[src/rtl/ring_interlock_pkg.sv]
// Shared types and width helpers for the ring interlock controller.
package ring_interlock_pkg;

    // Controller FSM states.
    typedef enum logic [1:0] {
        ST_IDLE    = 2'd0,
        ST_WAIT_FB = 2'd1,
        ST_FAULT   = 2'd2
    } state_e;

    // Kind of contactor operation being granted.
    typedef enum logic {
        OP_OPEN  = 1'b0,
        OP_CLOSE = 1'b1
    } op_e;

    // Bits needed to index one of n contactors (at least 1).
    function automatic int unsigned id_width(input int unsigned n);
        return (n > 1) ? $clog2(n) : 1;
    endfunction

    // Bits needed to hold a count from 0 to n inclusive.
    function automatic int unsigned cnt_width(input int unsigned n);
        return $clog2(n + 1);
    endfunction

endpackage

[src/rtl/ring_prio_enc.sv]
// Lowest-index-first priority encoder with a valid flag.
module ring_prio_enc
    import ring_interlock_pkg::*;
#(
    parameter  int unsigned WIDTH = 8,
    localparam int unsigned IDX_W = id_width(WIDTH)
) (
    input  logic [WIDTH-1:0] i_vec,
    output logic             o_valid_c,
    output logic [IDX_W-1:0] o_idx_c
);

    // Scan from the top down so the lowest set bit is the last one written.
    always_comb begin
        o_valid_c = 1'b0;
        o_idx_c   = '0;
        for (int i = int'(WIDTH) - 1; i >= 0; i--) begin
            if (i_vec[i]) begin
                o_valid_c = 1'b1;
                o_idx_c   = IDX_W'(i);
            end
        end
    end

endmodule

[src/rtl/ring_interlock_ctrl.sv]
// Ring contactor interlock controller: grants one open/close at a time,
// confirms it against feedback within a timeout, and refuses any close that
// would exceed MAX_CLOSED contactors. Define RING_INTERLOCK_FB_SYNC_EN to put
// a 2-flop synchroniser on every feedback bit before it is used.
module ring_interlock_ctrl
    import ring_interlock_pkg::*;
#(
    parameter  int unsigned N_CONTACTORS   = 8,
    parameter  int unsigned MAX_CLOSED     = N_CONTACTORS - 1,
    parameter  int unsigned TIMEOUT_CYCLES = 1000,
    localparam int unsigned ID_W           = id_width(N_CONTACTORS),
    localparam int unsigned CNT_W          = cnt_width(N_CONTACTORS)
) (
    input  logic                    i_clk,
    input  logic                    i_rst,
    input  logic [N_CONTACTORS-1:0] i_req_close,
    input  logic [N_CONTACTORS-1:0] i_req_open,
    input  logic [N_CONTACTORS-1:0] i_fb,
    input  logic                    i_fault_clr,
    output logic [N_CONTACTORS-1:0] o_cmd,
    output logic                    o_busy,
    output logic                    o_done,
    output logic                    o_deny,
    output logic [ID_W-1:0]         o_op_id,
    output logic                    o_fault,
    output logic [CNT_W-1:0]        o_closed_cnt
);

    localparam int unsigned TIMER_W = $clog2(TIMEOUT_CYCLES);
    localparam int unsigned N       = N_CONTACTORS;

    state_e            r_state;
    logic [N-1:0]      r_cmd;
    logic [ID_W-1:0]   r_op_id;
    logic [TIMER_W-1:0] r_timer;
    logic              r_done;
    logic              r_deny;
    logic              r_busy;
    logic              r_fault;

    state_e            w_state_nxt;
    logic [N-1:0]      w_cmd_nxt;
    logic [ID_W-1:0]   w_op_id_nxt;
    logic [TIMER_W-1:0] w_timer_nxt;
    logic              w_done_nxt;
    logic              w_deny_nxt;

    logic [N-1:0]      w_fb;
    logic [N-1:0]      w_open_pend;
    logic [N-1:0]      w_close_pend;
    logic              w_open_vld;
    logic              w_close_vld;
    logic [ID_W-1:0]   w_open_idx;
    logic [ID_W-1:0]   w_close_idx;
    logic [CNT_W-1:0]  w_closed_cnt;
    logic              w_close_ok;
    logic              w_mis_any;
    logic [ID_W-1:0]   w_mis_idx;
    op_e               w_op_type;
    logic [ID_W-1:0]   w_grant_idx;

`ifdef RING_INTERLOCK_FB_SYNC_EN
    logic [N-1:0] r_fb_meta;
    logic [N-1:0] r_fb_sync;

    // Two-flop synchroniser on the asynchronous auxiliary contacts.
    always_ff @(posedge i_clk) begin
        if (i_rst) begin
            r_fb_meta <= '0;
            r_fb_sync <= '0;
        end else begin
            r_fb_meta <= i_fb;
            r_fb_sync <= r_fb_meta;
        end
    end

    assign w_fb = r_fb_sync;
`else
    assign w_fb = i_fb;
`endif

    // Requests that would actually change a contactor; an open request on
    // the same contactor suppresses its close so open always wins.
    assign w_open_pend  = i_req_open & r_cmd;
    assign w_close_pend = i_req_close & ~r_cmd & ~i_req_open;

    ring_prio_enc #(.WIDTH(N)) u_open_enc (
        .i_vec     (w_open_pend),
        .o_valid_c (w_open_vld),
        .o_idx_c   (w_open_idx)
    );

    ring_prio_enc #(.WIDTH(N)) u_close_enc (
        .i_vec     (w_close_pend),
        .o_valid_c (w_close_vld),
        .o_idx_c   (w_close_idx)
    );

    // Popcount of confirmed-closed contactors used by the interlock rule.
    always_comb begin
        w_closed_cnt = '0;
        for (int i = 0; i < int'(N); i++) begin
            w_closed_cnt = w_closed_cnt + CNT_W'(w_fb[i]);
        end
    end

    // Lowest contactor whose feedback disagrees with its command.
    always_comb begin
        w_mis_any = 1'b0;
        w_mis_idx = '0;
        for (int i = int'(N) - 1; i >= 0; i--) begin
            if (w_fb[i] != r_cmd[i]) begin
                w_mis_any = 1'b1;
                w_mis_idx = ID_W'(i);
            end
        end
    end

    assign w_close_ok  = (32'(w_closed_cnt) + 32'd1) <= 32'(MAX_CLOSED);
    assign w_op_type   = w_open_vld ? OP_OPEN : OP_CLOSE;
    assign w_grant_idx = w_open_vld ? w_open_idx : w_close_idx;

    // Next-state, command and pulse logic.
    always_comb begin
        w_state_nxt = r_state;
        w_cmd_nxt   = r_cmd;
        w_op_id_nxt = r_op_id;
        w_timer_nxt = r_timer;
        w_done_nxt  = 1'b0;
        w_deny_nxt  = 1'b0;

        case (r_state)
            ST_IDLE: begin
                if (w_mis_any) begin
                    w_state_nxt = ST_FAULT;
                    w_op_id_nxt = w_mis_idx;
                    w_cmd_nxt   = '0;
                end else if (w_open_vld || w_close_vld) begin
                    w_op_id_nxt = w_grant_idx;
                    if (w_op_type == OP_CLOSE && !w_close_ok) begin
                        w_deny_nxt = 1'b1;
                    end else begin
                        w_cmd_nxt[w_grant_idx] = (w_op_type == OP_CLOSE);
                        w_timer_nxt            = '0;
                        w_state_nxt            = ST_WAIT_FB;
                    end
                end
            end
            ST_WAIT_FB: begin
                if (w_fb[r_op_id] == r_cmd[r_op_id]) begin
                    w_done_nxt  = 1'b1;
                    w_state_nxt = ST_IDLE;
                end else if (r_timer == TIMER_W'(TIMEOUT_CYCLES - 1)) begin
                    w_state_nxt = ST_FAULT;
                    w_cmd_nxt   = '0;
                end else begin
                    w_timer_nxt = r_timer + TIMER_W'(1);
                end
            end
            ST_FAULT: begin
                w_cmd_nxt = '0;
                if (i_fault_clr && (w_fb == '0)) begin
                    w_state_nxt = ST_IDLE;
                end
            end
            default: begin
                w_state_nxt = ST_IDLE;
                w_cmd_nxt   = '0;
            end
        endcase
    end

    // State and registered outputs.
    always_ff @(posedge i_clk) begin
        if (i_rst) begin
            r_state <= ST_IDLE;
            r_cmd   <= '0;
            r_op_id <= '0;
            r_timer <= '0;
            r_done  <= 1'b0;
            r_deny  <= 1'b0;
            r_busy  <= 1'b0;
            r_fault <= 1'b0;
        end else begin
            r_state <= w_state_nxt;
            r_cmd   <= w_cmd_nxt;
            r_op_id <= w_op_id_nxt;
            r_timer <= w_timer_nxt;
            r_done  <= w_done_nxt;
            r_deny  <= w_deny_nxt;
            r_busy  <= (w_state_nxt == ST_WAIT_FB);
            r_fault <= (w_state_nxt == ST_FAULT);
        end
    end

    assign o_cmd        = r_cmd;
    assign o_busy       = r_busy;
    assign o_done       = r_done;
    assign o_deny       = r_deny;
    assign o_op_id      = r_op_id;
    assign o_fault      = r_fault;
    assign o_closed_cnt = w_closed_cnt;

endmodule
[config.mk]
export PLATFORM = asap7
export DESIGN_NAME = ring_interlock_ctrl
export DESIGN_NICKNAME = d
export VERILOG_FILES = /design/src/rtl/ring_interlock_pkg.sv /design/src/rtl/ring_prio_enc.sv /design/src/rtl/ring_interlock_ctrl.sv
export SDC_FILE = /design/constraint.sdc
export NUM_CORES = 1
export LEC_CHECK = 0
export BUFFER_PORTS_ARGS = -buffer_cell BUFx2_ASAP7_75t_R
export CORE_ASPECT_RATIO = 0.9
export CORE_MARGIN = 1.5
export CORE_UTILIZATION = 35
export CORNER = TC
export CTS_BUF_LIST = BUFx2_ASAP7_75t_R
export DETAILED_ROUTE_END_ITERATION = 10
export PLACE_DENSITY = 0.62
export SETUP_SLACK_MARGIN = 10.0
export SLEW_MARGIN = 20
export SYNTH_ARGS = -nofsm -noshare
export SYNTH_HDL_FRONTEND = slang
export SYNTH_SLANG_ARGS = --single-unit
[constraint.sdc]
# times in ps, capacitances in fF
create_clock -name i_clk -period 700 [get_ports i_clk]
set_input_delay 140 -clock i_clk [delete_from_list [all_inputs] [get_ports i_clk]]
set_output_delay 140 -clock i_clk [all_outputs]
set_load 1 [all_outputs]
==> results of run 1 <==
sequential cells by signal, indices dropped and copies added (netlist names):
name,count
o_done,1
o_op_id,3
r_state,2
r_timer,10
o_deny,1
o_cmd,8
routing by layer:
layer  GRT usage [%]  vias up  part of all wire, %
M3              11.9      162                   49
M1                 -     1147                    -
M2              13.5     1624                   39
M5              1.89        0                  4.5
M4              1.07       36                  7.6
M7                 0        -                    0
M6                 0        0                    0
cell usage in the layout, fill, tap and decap left out, drive strengths merged:
cell    netlist  layout
AND2         11      11
AOI221        1       1
OA31          1       1
OR5           3       3
NOR3          3       3
BUF          10      65
DFFHQN       25      25
INV          51      51
AND4          5       5
AO221         3       3
MAJ           1       1
AO32          4       4
XOR2         10      10
OA21          2       2
OR3          13      13
OR2           4       4
AOI21         6       6
AOI22         5       5
AND3         13      13
OA211        18      18
NAND2        27      27
OR4          10      10
OAI21         8       8
FA            4       4
AO22          8       8
AO21         18      18
XNOR2         3       3
AOI211        3       3
OA222         1       1
NOR2         12      12
AND5          2       2
AO33          4       4
OA22          1       1
OA33          2       2
logic make-up after synthesis:
kind of cell / Yosys count
AND/OR/NAND/NOR: 103
flip-flops: 25
adder cells (fa/ha/maj): 5
AO/OA/AOI/OAI: 85
buffers and inverters: 61
XOR/XNOR: 13
worst paths after layout:
kind / startpoint / slack, ps / cells after the start / endpoint
worst min register to register: r_timer[2] / 50 / 1 / r_timer[2]
worst max-delay path: i_fb[3] / 33 / 12 / o_closed_cnt[2]
worst max register to register: o_cmd[5] / 282 / 9 / r_timer[4]
worst min-delay path: r_timer[2] / 50 / 1 / r_timer[2]
power breakdown:
part	internal, W	switching (W)	total, W
registers	0.0000422	0.000000881	0.0000431
clock network	0.00000586	0.0000124	0.0000182
logic	0.0000211	0.0000222	0.0000433
stage by stage:
step / hold slack [ps] / setup TNS, ps
after floorplan: 51.1 / 0
after global placement: 52.9 / -16.9
after detailed placement: 52.8 / -208
after CTS: 51.0 / 0
after global routing: 52.9 / 0
final: 49.9 / 0
what timing repair did:
action	CTS	global route
setup buffers	1	4
cloned	0	0
endpoints found under the setup margin	1	1
resized for setup	0	0
pin swaps	1	4
final cells by class:
| cell class | instances | area [um^2] | area share, % |
|---|---|---|---|
| clock buffers | 4 | 0.292 | 0.728 |
| multi-input cells | 206 | 23.2 | 57.8 |
| well taps | 68 | 1.98 | 4.95 |
| flip-flops and latches | 25 | 7.29 | 18.2 |
| repair buffers | 61 | 4.86 | 12.1 |
| inverters | 51 | 2.48 | 6.18 |
worst max-delay path: cells and delay by family:
family | cells | cell delay, ps
xor gates and xnor gates | 1 | 34
adders and majority gates | 4 | 214
buffers and inverters | 6 | 123
and+or+nand+nor | 1 | 15
==> flow_summary.ini, run 1 <==
[die]
die_w_um = 13.4
die_h_um = 12.4
dieArea_um2 = 166
start_util_pct = 36.0
rows = 34
io_pins = 46
core_um2 = 95.2

[cells_and_area]
nets = 379
syn_to_final_growth_pct = 17.0
fillers = 504
instances_no_fill = 415
utilization_pct = 42.1
final_area_um2 = 40.1
drive_above_1_share_pct = 39.5
antenna_cells = 0

[cts]
insertion_delay_ps = 50
cts_buffer_depth = 2
cts_sinks = 25
cts_tree = done
clkTransAtPathRegs_ps = 41
cts_hold_buf = 0
cts_buffers = 3
clockRootBuffer = BUFx2
htreeDepth = 1

[sta]
setup_viol = 0
finalCritPeriodShare_pct = 95.3
finalCriticalPeriod_ps = 667
max_freq_mhz = 1500
slew_viol_final = 0
max_slew_margin_pct = 57.6
rsz0062_at_grt = no
worstMarginPinSlew_ps = 136
finalHoldViolCount = 0
setup_ws_ps = 33.1
clock-skew-final_ps = 4.70

[critical_path]
startpoint_type = input port
timing.critical_path.mode_cell = FAx1
cp_max_fo = 2
cp.arrival_ps = 527
crit_type = in2out
slowest_stage = FAx1
max_stage_delay_ps = 68
path_cells = BUFx2 -> INVx1 -> FAx1 -> FAx1 -> INVx1 -> FAx1 -> INVx1 -> NAND2x1 -> FAx1 -> BUFx3 -> XNOR2x2 -> BUFx2
crit_required_ps = 560
critPathCaptureType = output port

[detailed_routing]
num_vias = 2969
antenna_left = 0
routed_wl_um = 818
wl_m2_um = 318
drt_first_pass_iters = 3
drc_errors = 0
via_per_inst = 7.15
wl_m3_um = 400
wl_m4_um = 62
wire_per_inst_um = 1.97
initialDrtViolationCount = 45

[synth]
synth_compound_area_share_pct = 30.3
synth_comb_area_leader = compound AO/OA/AOI/OAI gates
async_flop_share_pct = 0
syn_area_per_cell_um2 = 0.117
synth_commonest_cells = 43 x INVx1, 26 x NAND2x1, 25 x DFFHQNx1
synthSimpleGateAreaFrac_pct = 28.5
ys_ff_latch = 25
synth-xor-area-share_pct = 6.13
synthAdderAreaFrac_pct = 2.77
synth_warnings = 1
yosys.area.top_type = DFFHQNx1
synthFlopType = DFFHQNx1
syn_inst = 292
synth.cell_area_um2 = 34.2
yosysMostFrequentCell = INVx1
synth.distinct_cells = 48
synth_top_area_share_pct = 21.3
ys_seq_area_share_pct = 21.3
syn-num-nets = 323
synthTopCellsByArea = DFFHQNx1 21%, NAND2x1 6.6%, OA211x2 6.1%, INVx1 5.5%, AO21x1 4.3%

[flow_run]
drv_cap = 0

[power_and_ir_drop]
power_w = 0.000105
p_per_area_nw_per_um2 = 2610
ir_worst_vdd_v = 0.000802
p_leak_nw = 36.1

[run_status]
status = complete, no violations

[min_path]
min_path_type = reg2reg

[place]
dp_cells = 406
portBuffers = 45
place.gp.congestion = 0.552
hpwl_um = 662
place_area_um2 = 39.4
dp_slack_ps = -18.3

[global_routing]
grt_max_degree = 18
grt_overflow = 0
grt.total_usage_pct = 5.86
grt_pass1_vias = 2628
grt_pass1_wl_mm = 1.29
(Power assumes the default switching activity.)
==> inputs of run 2 (changes only) <==
--- a/config.mk
+++ b/config.mk
@@ -17,4 +17,6 @@
 export SLEW_MARGIN = 20
 export SYNTH_ARGS = -nofsm -noshare
 export SYNTH_HDL_FRONTEND = slang
+export SYNTH_HIERARCHICAL = 1
+export SYNTH_MINIMUM_KEEP_SIZE = 0
 export SYNTH_SLANG_ARGS = --single-unit
==> run 2 against run 1 <==
Against the previous run: register-to-register slack got worse by 57 ps; combinational power increased by 8.8%; critical path depth unchanged; power increased by 4.6%; worst setup slack got worse by 7.5 ps; hold slack improved by 4.7 ps; flip-flop and latch count unchanged; cell count increased by 5.3%; sequential power about the same; critical path type unchanged; largest cell class unchanged.
==> flow_summary.ini, run 2 <==
[place]
hpwl_um = 686
dp_cells = 427
place.gp.congestion = 0.542
portBuffers = 45

[cts]
insertion_delay_ps = 51
cts_sinks = 25
clkTransAtPathRegs_ps = 43
ctsResizeCount = 0
htreeDepth = 1
cts_buffer_depth = 2
cts_tree = done
clockRootBuffer = BUFx2
cts_buffers = 3

[critical_path]
regToRegStartpoint = o_cmd[2]
crit_required_ps = 560
cp_max_fo = 3
reg2reg_depth = 11
r2r_setup_slack_ps = 225
critPathCaptureType = output port
crit_type = in2out
startpoint_type = input port
cp.arrival_ps = 534
reg2reg_to = o_cmd[7]

[sta]
rsz0062_at_grt = no
slew_viol_final = 0
setup_viol = 0
finalCriticalPeriod_ps = 674
worstMarginPinSlew_ps = 93.1
finalCritPeriodShare_pct = 96.3
max_slew_margin_pct = 70.9
whs_ps = 54.7
clock-skew-final_ps = 5.08
max_freq_mhz = 1480
finalHoldViolCount = 0
tns_ps = 0

[synth]
async_flop_share_pct = 0
yosysMostFrequentCell = INVx1
syn_area_per_cell_um2 = 0.111
ys_seq_area_share_pct = 20.8
syn_inst = 314
synth.cell_area_um2 = 35.0
syn-num-nets = 345
synth_top_area_share_pct = 20.8
yosys.area.top_type = DFFHQNx1
synth_commonest_cells = 60 x INVx1, 25 x DFFHQNx1, 23 x AO21x1
synthFlopType = DFFHQNx1
synthTopCellsByArea = DFFHQNx1 21%, INVx1 7.5%, AO21x1 5.8%, AOI21x1 5.7%, AND2x2 5.5%
synth_warnings = 34
ys_ff_latch = 25
synth.distinct_cells = 38

[detailed_routing]
num_vias = 3000
antenna_left = 0
drc_errors = 0
wl_m2_um = 358
wl_m3_um = 383
drt_first_pass_iters = 4
via_per_inst = 6.86
wire_per_inst_um = 1.91
routed_wl_um = 836
initialDrtViolationCount = 70
wl_m4_um = 73

[cells_and_area]
syn_to_final_growth_pct = 17.5
antenna_cells = 0
nets = 401
instances_no_fill = 437
final_cell_mix = 57 x INVx1, 49 x BUFx2, 25 x DFFHQNx1, 23 x AO21x1, 22 x AND2x2
largest_register_ffs = 10
top_register = r_timer
fillers = 521
layout_commonest_cell = INVx1
drive_above_1_share_pct = 36.6

[global_routing]
grt_pass1_vias = 2781
grt_max_degree = 17
grt_overflow = 0
grt_pass1_wl_mm = 1.34
grt.total_usage_pct = 6.10

[min_path]
min_path_type = reg2reg
hold_depth = 1
hold_end = r_timer[5]
min_from = r_timer[5]

[die]
dieArea_um2 = 169
rows = 34
start_util_pct = 36.4
core_um2 = 96.2
die_w_um = 13.5
io_pins = 46
die_h_um = 12.5

[power_and_ir_drop]
ir_worst_vdd_v = 0.00104
p_leak_nw = 35.8
p_per_area_nw_per_um2 = 2660

[run_status]
status = complete, no violations

[flow_run]
drv_cap = 0
-- run 2: cell types whose count changed after synthesis, sizes merged, moves of 7 or more --
cell   delta
AND2     +11
AOI21    +11
INV      +10
AO22      -8
NAND2     -8
OA21      +8
AND3      +7
-- run 2: critical path: stages --
cell and delay, ps:
BUFx2 17, INVx2 9, FAx1 64, FAx1 63
INVx1 21, FAx1 64, INVx1 22, NAND2x1 21
FAx1 29, INVx1 25, XNOR2x2 39, BUFx2 19
-- run 2: kinds of logic (layout without fill, tap and decap cells) --
kind of cell    Yosys count  after routing  synth area share [%]
flops                    25             25                  20.8
compound gates           87             87                  28.4
buf+inv                  69            124                  10.6
simple gates            115            115                  31.5
fa+ha+maj                 5              5                  2.71
xor+xnor                 13             13                  6.00
-- run 2: repair_timing --
item,in CTS,in global routing
setup buffers,1,5
hold buffers,0,0
gates cloned,0,0
endpoints found under the hold margin,0,0
setup endpoints to repair,1,1
pin swaps,1,3
-- run 2: per-layer routing --
metal | vias to the layer above | global-route usage (%) | share of wire, %
M6 | 0 | 0 | 0
M7 | - | 0 | 0
M4 | 26 | 1.63 | 8.7
M2 | 1627 | 15.4 | 43
M5 | 0 | 1.16 | 2.4
M1 | 1185 | - | -
M3 | 162 | 11.4 | 46
-- run 2: worst max path at each step --
stage,from,end,slack [ps],cells past startpoint
5_1_grt,i_fb[1],o_closed_cnt[2],3,12
3_5_place_dp,i_fb[0],o_cmd[1],-5,17
6_report,i_fb[1],o_closed_cnt[2],26,12
3_3_place_gp,i_fb[0],o_cmd[1],5,17
4_1_cts,i_fb[0],o_closed_cnt[2],15,12
2_1_floorplan,i_fb[0],o_cmd[0],11,16
-- run 2: report_power, final --
part           internal (W)  switching [W]  total (W)  leakage, nW
registers         0.0000422     0.00000114  0.0000434         5.50
logic             0.0000236      0.0000235  0.0000471         30.0
clock network    0.00000586      0.0000130  0.0000189        0.273
-- run 2: final cells by class --
cell class              instances  area (um^2)  area share, %
multi-input cells             220         24.2           58.8
flip-flops and latches         25         7.29           17.7
repair buffers                 59         4.62           11.2
inverters                      61         2.74           6.67
well taps                      68         1.98           4.82
clock buffers                   4        0.292          0.709
-- run 2: per-stage QoR --
stage | util (%) | cell area (um^2) | setup WS [ps] | power, W
after floorplan | - | 35.2 | 11.3 | 0.0000769
after global placement | 41.9 | 40.3 | 5.36 | 0.0000891
after detailed placement | 41.9 | 40.3 | -4.81 | 0.0000894
after CTS | 42.3 | 40.7 | 14.6 | 0.000107
after global routing | 42.7 | 41.1 | 3.44 | 0.000113
final | 42.7 | 41.1 | 25.6 | 0.000109
==> inputs of run 3 (changes only) <==
--- a/config.mk
+++ b/config.mk
@@ -7,12 +7,11 @@
 export LEC_CHECK = 0
 export BUFFER_PORTS_ARGS = -buffer_cell BUFx2_ASAP7_75t_R
 export CORE_ASPECT_RATIO = 0.9
-export CORE_MARGIN = 1.5
 export CORE_UTILIZATION = 35
 export CORNER = TC
 export CTS_BUF_LIST = BUFx2_ASAP7_75t_R
 export DETAILED_ROUTE_END_ITERATION = 10
-export PLACE_DENSITY = 0.62
+export PLACE_DENSITY = 0.56
 export SETUP_SLACK_MARGIN = 10.0
 export SLEW_MARGIN = 20
 export SYNTH_ARGS = -nofsm -noshare
==> run 3 against run 2 <==
Against the previous run: largest power group unchanged; power about the same; via count down 1.5%; routed wire length down 3.3%; die area down 15%; clock skew about the same; core utilization unchanged; first-iteration DRC count up 27%; critical endpoint unchanged; critical path depth unchanged; hold slack worse by 0.31 ps; combinational power up 1%.
==> flow_summary.ini, run 3 (synthesized netlist as in run 2, its figures left out) <==
[die]
start_util_pct = 36.4
core_um2 = 96.2
io_pins = 46
rows = 34
die_w_um = 12.5
dieArea_um2 = 144
die_h_um = 11.5

[global_routing]
grt_pass1_wl_mm = 1.26
grt.total_usage_pct = 6.79
grt_pass1_vias = 2722
grt_max_degree = 17
grt_overflow = 0

[cells_and_area]
regArea_um2 = 7.29
instances_no_fill = 437
multi_input_area_um2 = 24.2
final_area_um2 = 41.1
largest_register_ffs = 10
top_register = r_timer
drive_above_1_share_pct = 36.6
nets = 401
layout_commonest_cell = INVx1
final_cell_mix = 57 x INVx1, 45 x BUFx2, 25 x DFFHQNx1, 23 x AO21x1, 22 x AND2x2
antenna_cells = 0
syn_to_final_growth_pct = 17.5
fillers = 532

[flow_run]
drv_cap = 0

[critical_path]
reg2reg_depth = 11
crit_type = in2out
reg2reg_to = r_timer[0]
regToRegStartpoint = o_cmd[3]
cp_max_fo = 3
startpoint_type = input port
crit_end = o_closed_cnt[2]
crit_required_ps = 560
cp.arrival_ps = 542
critPathCaptureType = output port
r2r_setup_slack_ps = 232
cp-startpoint = i_fb[3]

[detailed_routing]
wire_per_inst_um = 1.85
routed_wl_um = 808
drt_first_pass_iters = 3
num_vias = 2956
drc_errors = 0
antenna_left = 0
initialDrtViolationCount = 89
via_per_inst = 6.76

[power_and_ir_drop]
p_per_area_nw_per_um2 = 2660
power_w = 0.000109
p_leak_nw = 35.6
ir_worst_vdd_v = 0.00104

[sta]
max_freq_mhz = 1470
clock-skew-final_ps = 5.09
worstMarginPinSlew_ps = 98.7
slew_viol_final = 0
finalCriticalPeriod_ps = 682
setup_ws_ps = 17.8
max_slew_margin_pct = 69.1
setup_viol = 0
rsz0062_at_grt = no
finalCritPeriodShare_pct = 97.5
finalHoldViolCount = 0
whs_ps = 54.4

[cts]
insertion_delay_ps = 51
cts_buffer_depth = 2
htreeDepth = 1
cts_sinks = 25
cts_tree = done
cts_buffers = 3
clockRootBuffer = BUFx2
clkTransAtPathRegs_ps = 42

[min_path]
hold_depth = 1
min_path_type = reg2reg

[place]
place.gp.congestion = 0.550
hpwl_um = 659
portBuffers = 45
dp_slack_ps = -14.2
dp_cells = 426
place_area_um2 = 40.1

[run_status]
status = complete, no violations
==> run 3: cell types whose count changed in the layout (fill, tap and decap cells not counted) <==
cell	delta
BUFx6f	-1
BUFx2	-4
BUFx3	+5
==> run 3: metrics by stage <==
step                      TNS, ps  utilization, %
after floorplan                 0               -
after global placement          0            41.7
after detailed placement     -113            41.7
after CTS                       0            42.1
after global routing            0            42.7
final                           0            42.7
==> run 3: worst min path at each step <==
stage          startpoint         end  slack (ps)
2_1_floorplan  r_timer[5]  r_timer[5]          54
3_3_place_gp   r_timer[5]  r_timer[5]          56
3_5_place_dp   r_timer[5]  r_timer[5]          57
4_1_cts        r_timer[5]  r_timer[5]          55
5_1_grt        r_timer[5]  r_timer[5]          57
6_report       r_timer[5]  r_timer[5]          54
==> run 3: cell type report <==
cell class / instances / area share [%]
timing repair buffer: 59 / 11.2
tap: 68 / 4.82
clock buffer: 4 / 0.709
inverter: 61 / 6.67
multi-input combinational: 220 / 58.8
sequential: 25 / 17.7
==> run 3: layer usage <==
metal | wire length [um] | share of wire (%) | global-route usage, %
M6 | 0 | 0 | 0
M3 | 374 | 46 | 12.6
M4 | 60 | 7.4 | 1.74
M2 | 346 | 43 | 17.2
M5 | 27 | 3.3 | 1.72
M7 | 0 | 0 | 0
==> run 3: repair_timing <==
| item | CTS | global route |
|---|---|---|
| hold endpoints to repair | 0 | 0 |
| hold buffers | 0 | 0 |
| gates resized for setup | 0 | 4 |
| setup buffers | 1 | 6 |
| endpoints found under the setup margin | 1 | 1 |
| pin swaps | 2 | 6 |
==> run 3: where the power goes <==
group / internal [W] / switching [W] / total (W)
registers: 0.0000422 / 0.00000114 / 0.0000434
logic: 0.0000243 / 0.0000235 / 0.0000478
clock network: 0.00000586 / 0.0000124 / 0.0000182
total: 0.0000724 / 0.0000370 / 0.000109
==> run 3: critical path, stage by stage <==
cell and delay (ps):
BUFx3 16, INVx2 10, FAx1 65, FAx1 64, INVx1 22, FAx1 70
INVx1 24, NAND2x1 21, FAx1 29, INVx1 24, XNOR2x2 38, BUFx3 18
